--- src/rtl/pc_gen_pkg.sv ---
// Shared constants and helpers for the program-counter generator.
package pc_gen_pkg;

  // Front-end control states
  localparam logic [1:0] ST_IDLE = 2'd0;
  localparam logic [1:0] ST_RUN  = 2'd1;
  localparam logic [1:0] ST_HALT = 2'd2;

  // Clears the two low bits of a target; cast down to XLEN at the use site.
  localparam logic [63:0] PC_ALIGN_MASK = ~64'd3;

  // Epoch increment; the caller truncates to EPOCH_W, which gives the wrap.
  function automatic logic [7:0] epoch_inc(input logic [7:0] e);
    return e + 8'd1;
  endfunction

endpackage

--- src/rtl/pc_gen_redir_prio_sel.sv ---
// Fixed-priority selector: lowest asserted index wins, returns its target.
module redir_prio_sel #(
  parameter int N = 4,
  parameter int W = 32
) (
  input  logic [N-1:0]                      valid_i,
  input  logic [N*W-1:0]                    target_i,
  output logic                              any_valid_o,
  output logic [((N > 1) ? $clog2(N) : 1)-1:0] idx_o,
  output logic [W-1:0]                      target_o
);

  localparam int IDX_W = (N > 1) ? $clog2(N) : 1;

  assign any_valid_o = |valid_i;

  // Scan from highest to lowest so the lowest asserted index is the last writer
  always_comb begin
    idx_o    = '0;
    target_o = '0;
    for (int k = N - 1; k >= 0; k--) begin
      if (valid_i[k]) begin
        idx_o    = IDX_W'(k);
        target_o = target_i[k*W +: W];
      end
    end
  end

endmodule

--- src/rtl/pc_gen.sv ---
// Program-counter generator: boot/run/halt control, prioritised redirects,
// halt-time redirect capture and epoch tagging of every issued PC.
module pc_gen
  import pc_gen_pkg::*;
#(
  parameter int XLEN      = 32,
  parameter int NUM_REDIR = 4,
  parameter int PC_INC    = 4,
  parameter int EPOCH_W   = 3
) (
  input  logic                                           clk_i,
  input  logic                                           reset_ni,
  input  logic                                           enable_i,
  input  logic [XLEN-1:0]                                boot_pc_i,
  input  logic [NUM_REDIR-1:0]                           redir_valid_i,
  input  logic [NUM_REDIR*XLEN-1:0]                      redir_target_i,
  output logic [XLEN-1:0]                                pc_o,
  output logic                                           pc_valid_o,
  input  logic                                           pc_ready_i,
  output logic [EPOCH_W-1:0]                             epoch_o,
  output logic                                           redirect_o,
  output logic [((NUM_REDIR > 1) ? $clog2(NUM_REDIR) : 1)-1:0] redirect_src_o,
  output logic                                           misalign_o,
  output logic [1:0]                                     state_o
);

  // Handshake: pc_o is fetched when pc_valid_o && pc_ready_i at a rising edge.
  // pc_o only moves while valid on an accepted transfer or on a redirect,
  // and a redirect always bumps the epoch so stale fetches can be squashed.

  localparam int IDX_W = (NUM_REDIR > 1) ? $clog2(NUM_REDIR) : 1;

  logic [1:0]         r_state;
  logic [XLEN-1:0]    r_pc;
  logic               r_pc_valid;
  logic [EPOCH_W-1:0] r_epoch;
  logic               r_redirect;
  logic [IDX_W-1:0]   r_redirect_src;
  logic               r_misalign;
  logic               r_pend_valid;
  logic [XLEN-1:0]    r_pend_target;
  logic [IDX_W-1:0]   r_pend_idx;

  logic               w_live_any;
  logic [IDX_W-1:0]   w_live_idx;
  logic [XLEN-1:0]    w_live_target;
  logic               w_fin_any;
  logic [0:0]         w_fin_idx;
  logic [XLEN-1:0]    w_fin_target;
  logic [IDX_W-1:0]   w_apply_idx;
  logic               w_apply;
  logic               w_capture;

  // Pick the winning live request among the redirect channels
  redir_prio_sel #(.N(NUM_REDIR), .W(XLEN)) u_live_sel (
    .valid_i     (redir_valid_i),
    .target_i    (redir_target_i),
    .any_valid_o (w_live_any),
    .idx_o       (w_live_idx),
    .target_o    (w_live_target)
  );

  // Live request beats the held one; slot 0 is live, slot 1 is pending
  redir_prio_sel #(.N(2), .W(XLEN)) u_fin_sel (
    .valid_i     ({r_pend_valid, w_live_any}),
    .target_i    ({r_pend_target, w_live_target}),
    .any_valid_o (w_fin_any),
    .idx_o       (w_fin_idx),
    .target_o    (w_fin_target)
  );

  // Pending is only ever non-empty in HALT, so the final selector is valid
  // for every state; enable gates both application and capture.
  assign w_apply_idx = w_fin_idx[0] ? r_pend_idx : w_live_idx;
  assign w_apply     = enable_i && w_fin_any;
  assign w_capture   = !enable_i && w_live_any && (r_state != ST_IDLE) &&
                       (!r_pend_valid || (w_live_idx <= r_pend_idx));

  // State, PC, epoch, pending and pulse registers
  always_ff @(posedge clk_i or negedge reset_ni) begin
    if (!reset_ni) begin
      r_state        <= ST_IDLE;
      r_pc           <= '0;
      r_pc_valid     <= 1'b0;
      r_epoch        <= '0;
      r_redirect     <= 1'b0;
      r_redirect_src <= '0;
      r_misalign     <= 1'b0;
      r_pend_valid   <= 1'b0;
      r_pend_target  <= '0;
      r_pend_idx     <= '0;
    end else begin
      r_redirect <= 1'b0;
      r_misalign <= 1'b0;

      if (w_apply) begin
        r_pc           <= w_fin_target & XLEN'(PC_ALIGN_MASK);
        r_epoch        <= EPOCH_W'(epoch_inc(8'(r_epoch)));
        r_redirect     <= 1'b1;
        r_redirect_src <= w_apply_idx;
        r_misalign     <= (w_fin_target[1:0] != 2'b00);
      end

      if (w_capture) begin
        r_pend_valid  <= 1'b1;
        r_pend_target <= w_live_target;
        r_pend_idx    <= w_live_idx;
      end

      case (r_state)
        ST_IDLE: begin
          if (enable_i) begin
            if (!w_apply) r_pc <= boot_pc_i;
            r_pc_valid <= 1'b1;
            r_state    <= ST_RUN;
          end
        end
        ST_RUN: begin
          if (!enable_i) begin
            r_pc_valid <= 1'b0;
            r_state    <= ST_HALT;
          end else if (!w_apply && r_pc_valid && pc_ready_i) begin
            r_pc <= r_pc + XLEN'(PC_INC);
          end
        end
        ST_HALT: begin
          if (enable_i) begin
            r_pend_valid <= 1'b0;
            r_pc_valid   <= 1'b1;
            r_state      <= ST_RUN;
          end
        end
        default: r_state <= ST_IDLE;
      endcase
    end
  end

  assign pc_o           = r_pc;
  assign pc_valid_o     = r_pc_valid;
  assign epoch_o        = r_epoch;
  assign redirect_o     = r_redirect;
  assign redirect_src_o = r_redirect_src;
  assign misalign_o     = r_misalign;
  assign state_o        = r_state;

endmodule

--- config.mk ---
export PLATFORM = ihp-sg13g2
export DESIGN_NAME = pc_gen
export DESIGN_NICKNAME = d
export VERILOG_FILES = /design/src/rtl/pc_gen_pkg.sv /design/src/rtl/pc_gen_redir_prio_sel.sv /design/src/rtl/pc_gen.sv
export SDC_FILE = /design/constraint.sdc
export NUM_CORES = 1
export LEC_CHECK = 0
export BUFFER_PORTS_ARGS = -buffer_cell sg13g2_buf_2
export CAP_MARGIN = 40
export CORE_MARGIN = 18
export CORE_UTILIZATION = 40
export DETAILED_ROUTE_END_ITERATION = 6
export PLACE_DENSITY = 0.66
export SLEW_MARGIN = 20
export SYNTH_ARGS = -nofsm -noshare
export SYNTH_HDL_FRONTEND = slang
export SYNTH_HIERARCHICAL = 1
export SYNTH_SLANG_ARGS = --single-unit
--- constraint.sdc ---
create_clock -name clk_i -period 1.97 [get_ports clk_i]
set_input_delay 0.394 -clock clk_i [delete_from_list [all_inputs] [get_ports clk_i]]
set_output_delay 0.394 -clock clk_i [all_outputs]
set_load 0.1 [all_outputs]
Yosys cells after proc, flatten, opt, wreduce, memory -nomap -nowiden
Cells that the tools add are included.
{ "classes": {"magnitude_cmp": 1, "muxes": 30, "addsub": 2, "eq_ne": 4, "n_reduce_logical": 19} }
{ "ops": {"columns": ["op", "n"], "rows": [
  ["$mux 32", 11],
  ["$pmux 32 s2", 1],
  ["$add 32x3->32 const B", 1],
  ["$mux 2", 7],
  ["$mux 1", 9],
  ["$logic_and 1x1->1", 6],
  ["$reduce_bool 2->1", 3],
  ["$reduce_or 5->1", 1],
  ["$pmux 2 s2", 1],
  ["$reduce_or 4->1", 1],
  ["$add 3x1->3 const B", 1],
  ["$logic_not 1->1", 3],
  ["$reduce_and 3->1", 1],
  ["$eq 2x1->1 const B", 1],
  ["$eq 2x2->1 const B", 1],
  ["$le 2x2->1", 1],
  ["$logic_not 2->1", 1],
  ["$ne 2x1->1 const B", 1],
  ["$ne 2x2->1 const B", 1],
  ["$pmux 1 s2", 1],
  ["$reduce_and 2->1", 1],
  ["$reduce_or 2->1", 1],
  ["$logic_or 1x1->1", 1]
]} }
{ "totals": {"input_bits": 168, "wordCells": 66, "reg_bits": 77} }

Longest topological paths before layout
Gate-level depths: netlist of run 1.
{ "logic_depth": {"word_depth": 10, "mapped_depth": 15} }

Cells and area by module
Netlist of run 1, hierarchy kept.
{ "modules_own_cells": {"columns": ["module", "area_per_inst_um2", "cells_each", "instances"], "rows": [
  ["pc_gen", 8403.1, 489, 1],
  ["redir_prio_sel (u_live_sel)", 1666.2, 155, 1],
  ["redir_prio_sel (u_fin_sel)", 930.8, 107, 1]
]} }

Least setup slack after synthesis of run 1
Ideal clock, no wire load.
{ "synth_path": {"path_kind": "input -> register", "startpoint": "in redir_valid_i[0]", "endpoint": "reg r_pc[19] (netlist: pc_o[19])", "setup_slack_ns": -0.001, "path_stages": 14, "arrival_time_ns": 1.841, "required_time_ns": 1.840, "cell_sequence": "buf_8 -> nor2_2 -> buf_2 -> nand2_1 -> buf_8 -> buf_1 -> or2_1 -> buf_2 -> nand2b_1 -> or3_1 -> buf_1 -> buf_4 -> buf_2 -> o21ai_1"} }
{ "synth_rtl": {"columns": ["element", "line", "rtl"], "rows": [
  ["start, declared", "pc_gen.sv:15", "input logic [NUM_REDIR-1:0] redir_valid_i,"],
  ["$reduce_or 4->1 *", "pc_gen_redir_prio_sel.sv:15", "assign any_valid_o = |valid_i;"],
  ["via w_live_any", "pc_gen.sv:44", "logic w_live_any;"],
  ["$mux 32 *", "pc_gen_redir_prio_sel.sv:22", "if (valid_i[k]) begin"],
  ["$mux 32 *", "pc_gen.sv:96", "if (w_apply) begin"],
  ["$mux 32 (on tied branches)", "pc_gen.sv:122, pc_gen.sv:113", null],
  ["$mux 32 (on tied branches)", "pc_gen.sv:119, pc_gen.sv:112", null],
  ["$pmux 32 s2 *", "pc_gen.sv:110", "case (r_state)"],
  ["end signal, assigned", "pc_gen.sv:97", "r_pc <= w_fin_target & XLEN'(PC_ALIGN_MASK);"],
  ["end signal, assigned", "pc_gen.sv:113", "if (!w_apply) r_pc <= boot_pc_i;"],
  ["end signal, assigned", "pc_gen.sv:123", "r_pc <= r_pc + XLEN'(PC_INC);"],
  ["end, declared", "pc_gen.sv:34", "logic [XLEN-1:0] r_pc;"]
]} }
Mark *: on every way through the listed nets, which the timed path passes. The rest lies on a longest branch.
A chain may end at the register's enable or synchronous reset.

Worst setup path after layout of run 1
{ "layout_path": {"startpoint": "in redir_valid_i[0]", "endpoint": "reg r_pc[20] (netlist: pc_o[20])"} }
{ "layout_rtl": {"columns": ["element", "line", "rtl"], "rows": [
  ["$mux 32 *", "pc_gen_redir_prio_sel.sv:22", null],
  ["via w_live_target[20]", "pc_gen.sv:46", "logic [XLEN-1:0] w_live_target;"],
  ["$mux 32 *", "pc_gen_redir_prio_sel.sv:22", null],
  ["via w_fin_target[20]", "pc_gen.sv:49", "logic [XLEN-1:0] w_fin_target;"],
  ["$mux 32 *", "pc_gen.sv:96", null],
  ["$mux 32 (on tied branches)", "pc_gen.sv:122, pc_gen.sv:113", null],
  ["$mux 32 (on tied branches)", "pc_gen.sv:119, pc_gen.sv:112", null],
  ["$pmux 32 s2 *", "pc_gen.sv:110", null]
]} }
Marks and branches as above.

==> summary.txt, run 1 <==
Status
  • Status: finished with violations
  • Failing checks: max-fanout violations

Synthesis
  • #FFs+latches synth: 77
  • Synthesized Nets: 919
  • Area leader, netlist: dfrbpq_1
  • Post-Synthesis Cells: 751
  • Mapped cell area: 11000 um^2
  • Share of the synthesized area in the top cell type: 34.3%
  • Yosys warning total: 5
  • Distinct cells, synth: 33
  • Synth top area cells: dfrbpq_1 (34%), mux2_1 (11%), o21ai_1 (8.7%)
  • Syn avg cell area: 14.7 um^2
  • Sequential share of the synthesized area: 34.3%

Floorplan
  • Die Y: 202 um
  • Die extent in x: 202 um
  • Full die area: 40700 um^2
  • Site Rows: 43
  • Initial Utilization: 40.9%
  • Core area: 26900 um^2
  • TAP cells: 0
  • Ports: 210

Clocking
  • Root buffer cell: buf_8
  • Post-CTS sizing: 0
  • TritonCTS clock tree: built
  • Longest Clk Path Bufs: 2
  • Worst skew pair latency: 0.31 ns
  • Clock-pin slew on the worst setup and hold paths: 0.03 ns
  • Clock buffer count from CTS: 17
  • Hold-fix buffers at CTS: 0
  • H-tree depth: 4
  • Post-CTS Setup Bufs: 0
  • Clock Sinks: 77

Pwr
  • Overall Power: 6.35 mW
  • Leak: 926 nW
  • Peak VDD IR: 9560 uV
  • Power Density: 476 nW/um^2

STA
  • RSZ-0062 raised after global routing: false
  • Fin Hold WS: 0.280 ns
  • Max-fanout violation count: 1
  • Final setup fails: 0
  • Sum of negative setup slack: 0 ns
  • Tmin final: 1.58 ns
  • Slew HR: 82.6%
  • Fmax: 631 MHz
  • Slew @ Worst Pin: 0.437 ns
  • Final period utilization: 80.4%
  • Final hold violation count: 0
  • Max-slew violation count: 0
  • Clock Skews: 0.0189 ns

Run
  • MaxCap Viol Count: 0

Critical path
  • Reg2reg start: state_o[0]
  • Worst R2R Setup Slack: 0.54 ns
  • CP endpoint kind: register
  • Crit path max fanout: 8
  • Startpoint Class: input port
  • Critical path arrival: 1.77 ns
  • Required time worst endpoint: 2.16 ns
  • Launch point of the worst path: redir_valid_i[0]
  • Crit Path Class: input port to register

Detailed routing
  • Via count: 5931
  • Drc violations: 0
  • DR WL Metal3: 13600 um
  • Via/cell ratio: 5.91
  • DR WL/cell: 27.8 um
  • Initial drt markers: 276
  • WL Metal2: 13600 um
  • Routed WL: 27900 um
  • Metal4 WL: 669 um
  • Post-DRT Antenna Nets: 0
  • First-pass DRT Iterations: 4

Placed design
  • Placement Cell Area: 12600 um^2
  • PortBufs: 209
  • DP HPWL: 23200 um
  • GP Congestion: 0.594

Finish
  • Final nets: 1170
  • Fillers: 1644
  • Finished Cell Area: 13300 um^2
  • Synth-to-Final Area Change: 21.1%
  • Diodes inserted: 0
  • Share of cells above drive strength 1: 24.7%

GRT
  • GRT Total Usage: 8.89%
  • Global-route wire length before repair: 41300 um
  • Grt total ovfl: 0
  • Largest net degree at the start of global routing: 17
  • Number of global-route vias before repair: 6140
  • Initial antenna violation count: 0

Min path
  • Hold_sp: epoch_o[2]
  • Hold Path Class: register to register
## cells in the final DEF, fill, tap and decap left out, types with 2 or more instances in the layout
cell type	synthesis	final
buf_16	6	16
xnor2_1	14	14
nand3_1	8	8
buf_2	23	217
dfrbpq_1	77	77
nor3_2	2	2
a22oi_1	63	63
nor4_2	3	3
mux2_1	67	67
nor2_1	34	34
or2_1	2	2
buf_1	23	85
o21ai_1	106	106
nand4_1	7	7
nor2b_1	25	25
and4_1	7	7
buf_4	9	4
and2_1	5	5
nand2b_1	37	37
inv_1	44	47
nand2b_2	2	2
a21oi_1	88	88
nor3_1	4	4
xor2_1	16	16
nand2_1	59	59
## sequential cells by signal (all words and copies together), names as in the netlist
register,cells
pc_o,32
r_pend_target,32
epoch_o,3
r_pend_idx,2
redirect_src_o,2
state_o,2
misalign_o,1
pc_valid_o,1
r_pend_valid,1
redirect_o,1
## stage by stage
step / std cells / setup slack, ns / utilization [%]
after floorplan: 751 / 0.00791 / -
after global placement: 983 / 0.0613 / 46.7
after detailed placement: 983 / 0.0810 / 46.7
after CTS: 1003 / 0.399 / 49.5
after global routing: 1003 / 0.245 / 49.5
final: 1003 / 0.385 / 49.5
## area by class of cell
type | instances | area [um^2] | area share [%]
inverters | 44 | 240 | 1.80
clock inverters | 3 | 16.3 | 0.123
clock buffers | 17 | 749 | 5.62
flip-flops and latches | 77 | 3770 | 28.3
multi-input cells | 556 | 5910 | 44.3
repair buffers | 306 | 2640 | 19.8
## final timing paths
path                                          end  cells past startpoint
worst max-delay path                     pc_o[20]                     12
worst min-delay path                   epoch_o[2]                      1
worst max register to register  r_pend_target[17]                      4
worst min register to register         epoch_o[2]                      1
max in group asynchronous           r_pend_idx[0]                      3
min in group asynchronous              epoch_o[2]                      1
## per-layer routing
layer   vias up  track usage [%]  part of all wire, %
Metal4        0                0                  2.4
Metal1     3174                -                    -
Metal3      101             15.4                   49
Metal2     2656             20.8                   49
Metal5        -                0                    0
## logic make-up (layout without fill, tap and decap cells)
family | after synthesis | after routing | share of synthesized area [%]
and+or+nand+nor | 200 | 200 | 16.1
muxes | 68 | 68 | 11.2
AOI/OAI and AO/OA | 258 | 258 | 22.3
xor gates and xnor gates | 30 | 30 | 3.96
DFF | 77 | 77 | 34.3
buffers and inverters | 118 | 370 | 12.0
## synthesized netlist by cell type
cell,n
o21ai_1,106
xor2_1,16
buf_16,6
buf_2,23
a21oi_1,88
buf_4,9
nand3_1,8
nand4_1,7
and4_1,7
nor4_2,3
buf_8,13
nand2b_2,2
nand2_1,59
mux2_2,1
inv_1,44
dfrbpq_1,77
nor3_2,2
nor2_1,34
a22oi_1,63
nor2b_1,25
nor2_2,1
xnor2_1,14
nor3_1,4
buf_1,23
and3_1,1
or3_1,1
mux2_1,67
nor2b_2,1
nand2b_1,37
and2_1,5
a221oi_1,1
or2_1,2
nor4_1,1
## critical path, cell delays in order
cell      delay, ns
buf_2          0.10
nand2b_2       0.14
buf_1          0.19
buf_1          0.21
o21ai_1        0.10
a21oi_1        0.12
nand2_1        0.08
o21ai_1        0.08
a21oi_1        0.10
a21oi_1        0.10
a22oi_1        0.10
o21ai_1        0.05
## power breakdown
| group | total [mW] | switching (mW) | internal (mW) |
|---|---|---|---|
| combinational | 1.72 | 1.09 | 0.625 |
| clock | 1.75 | 0.527 | 1.22 |
| sequential | 2.88 | 0.249 | 2.63 |
(Power assumes the default switching activity.)
==> run 2, diff against run 1 <==
clock period = 1.4 ns   (was 1.97 ns; I/O delays follow)
==> run 2 against run 1 <==
The run still ends with max-fanout violations unresolved; combinational power is 58% higher; register-to-register slack worse by 0.44 ns; flip-flop and latch count stayed put; via count is 5.8% higher; core utilization is 4.7 points higher; design area is 9.4% higher; sequential share of layout area is 2.4 points lower; clock power is 48% higher; largest power group unchanged; highest routed layer unchanged.
==> summary.txt, run 2 (synthesized netlist as in run 1, its figures left out) <==
Status
  • Status: finished with violations (unchanged)
  • Failing checks: max-fanout violations (unchanged)

GRT
  • Number of global-route vias before repair: 6549 (was 6140)
  • Grt total ovfl: 0 (unchanged)
  • Initial antenna violation count: 0 (unchanged)
  • Largest net degree at the start of global routing: 17 (unchanged)
  • GRT Total Usage: 9.23% (was 8.89%)
  • Global-route wire length before repair: 43700 um (was 41300 um)

Critical path
  • Crit Path Class: input port to register (unchanged)
  • Critical path arrival: 1.49 ns (was 1.77 ns)
  • CP endpoint kind: register (unchanged)
  • Crit path max fanout: 8 (unchanged)
  • Required time worst endpoint: 1.57 ns (was 2.16 ns)
  • Startpoint Class: input port (unchanged)

Finish
  • Final nets: 1250 (was 1170)
  • Most frequent cells in the layout: buf_2 (231), buf_1 (129), o21ai_1 (106) (was buf_2 (217), o21ai_1 (106), a21oi_1 (88))
  • Final Util: 54.2% (was 49.5%)
  • Share of cells above drive strength 1: 27.8% (was 24.7%)
  • Most common cell after layout, fill and taps aside: buf_2 (unchanged)
  • Diodes inserted: 0 (unchanged)
  • Finished Cell Area: 14600 um^2 (was 13300 um^2)
  • Synth-to-Final Area Change: 32.6% (was 21.1%)
  • Final Non-Filler Cells: 1095 (was 1003)

STA
  • Clock Skews: 0.00315 ns (was 0.0189 ns)
  • Tmin final: 1.32 ns
  • Final setup fails: 0 (unchanged)
  • Slew HR: 90.7% (was 82.6%)
  • Max-fanout violation count: 1 (unchanged)
  • Final hold violation count: 0 (unchanged)
  • RSZ-0062 raised after global routing: false (unchanged)
  • Final period utilization: 94.6%
  • Max-slew violation count: 0 (unchanged)
  • Fmax: 755 MHz
  • Slew @ Worst Pin: 0.234 ns (was 0.437 ns)

Clocking
  • Clock Sinks: 77 (unchanged)
  • Hold-fix buffers at CTS: 0 (unchanged)
  • H-tree depth: 4 (unchanged)
  • Longest Clk Path Bufs: 2 (unchanged)
  • Worst skew pair latency: 0.29 ns (was 0.31 ns)
  • Clock-pin slew on the worst setup and hold paths: 0.03 ns (about the same)
  • TritonCTS clock tree: built (unchanged)
  • Root buffer cell: buf_8 (unchanged)
  • Clock buffer count from CTS: 17 (unchanged)

Detailed routing
  • First-pass DRT Iterations: 4 (unchanged)
  • Via/cell ratio: 5.73 (was 5.91)
  • Via count: 6274 (was 5931)
  • Routed WL: 28700 um (was 27900 um)
  • Drc violations: 0 (unchanged)
  • Post-DRT Antenna Nets: 0 (unchanged)
  • Initial drt markers: 270 (was 276)
  • DR WL/cell: 26.2 um (was 27.8 um)

Pwr
  • Peak VDD IR: 18600 uV (was 9560 uV)
  • Power Density: 636 nW/um^2 (was 476 nW/um^2)
  • Overall Power: 9.28 mW (was 6.35 mW)
  • Leak: 866 nW (was 926 nW)

Placed design
  • PortBufs: 209 (unchanged)
  • GP Congestion: 0.594 (unchanged)
  • DP HPWL: 23500 um (was 23200 um)
  • Placement Cell Area: 13700 um^2 (was 12600 um^2)
  • Placed Cells: 1059 (was 983)

Floorplan
  • Full die area: 40700 um^2 (unchanged)
  • Initial Utilization: 40.9% (unchanged)
  • TAP cells: 0 (unchanged)
  • Core area: 26900 um^2 (unchanged)
  • Die extent in x: 202 um (unchanged)
  • Ports: 210 (unchanged)
  • Site Rows: 43 (unchanged)
  • Die Y: 202 um (unchanged)

Run
  • MaxCap Viol Count: 0 (unchanged)

Min path
  • Hold Path Class: input port to register (was register to register)
-- run 2: cell types whose count changed in the layout (fill, tap and decap cells not counted), moves of 4 or more --
cell    change
buf_1      +44
buf_16      +4
buf_2      +14
buf_4      +12
buf_8      +18
-- run 2: final timing paths --
check | from | endpoint | slack, ns | cells past startpoint
worst max-delay path | redir_valid_i[1] | pc_o[16] | 0.08 | 14
worst min-delay path | enable_i | state_o[1] | 0.19 | 2
worst max register to register | r_pend_valid | pc_o[8] | 0.10 | 8
worst min register to register | epoch_o[2] | epoch_o[2] | 0.28 | 1
max in group asynchronous | reset_ni | r_pend_target[0] | 0.78 | 3
min in group asynchronous | reset_ni | pc_o[17] | 0.23 | 1
-- run 2: what timing repair did --
| action | 4_1_cts | 5_1_grt |
|---|---|---|
| resized for setup | 0 | 7 |
| setup buffers | 0 | 4 |
| endpoints found under the setup margin | 0 | 13 |
-- run 2: layout make-up --
cell class	instances	area, um^2
Fill cell	1598	12300
Inverter	44	245
Timing Repair Buffer	386	3780
Clock inverter	3	16.3
Clock buffer	29	836
Multi-Input combinational cell	556	5930
Sequential cell	77	3770
-- run 2: worst max-delay path, stage by stage --
cell	delay [ns]
buf_2	0.06
buf_1	0.08
nand2b_2	0.08
buf_8	0.10
buf_16	0.08
buf_2	0.08
o21ai_1	0.15
a21oi_2	0.06
nand2_1	0.05
o21ai_1	0.11
a21oi_1	0.10
a21oi_1	0.07
a22oi_1	0.13
o21ai_1	0.06
-- run 2: stage by stage --
step / hold WS [ns] / setup TNS (ns) / setup WS [ns]
floorplan: 0.299 / -8.14 / -0.289
global placement: 0.273 / -7.68 / -0.252
detailed placement: 0.275 / -8.94 / -0.252
CTS: 0.177 / 0 / 0.0559
global route: 0.170 / 0 / 0.00224
finish: 0.189 / 0 / 0.0757
-- run 2: per-layer routing --
metal | wire, um | track usage [%]
Metal3 | 13400 | 15.4
Metal4 | 695 | 0
Metal5 | 0 | 0
Metal2 | 14600 | 22.3
-- run 2: power breakdown --
group	total (mW)	internal, mW	switching (mW)
clock network	2.59	1.81	0.780
logic	2.71	1.04	1.66
registers	3.98	3.71	0.273
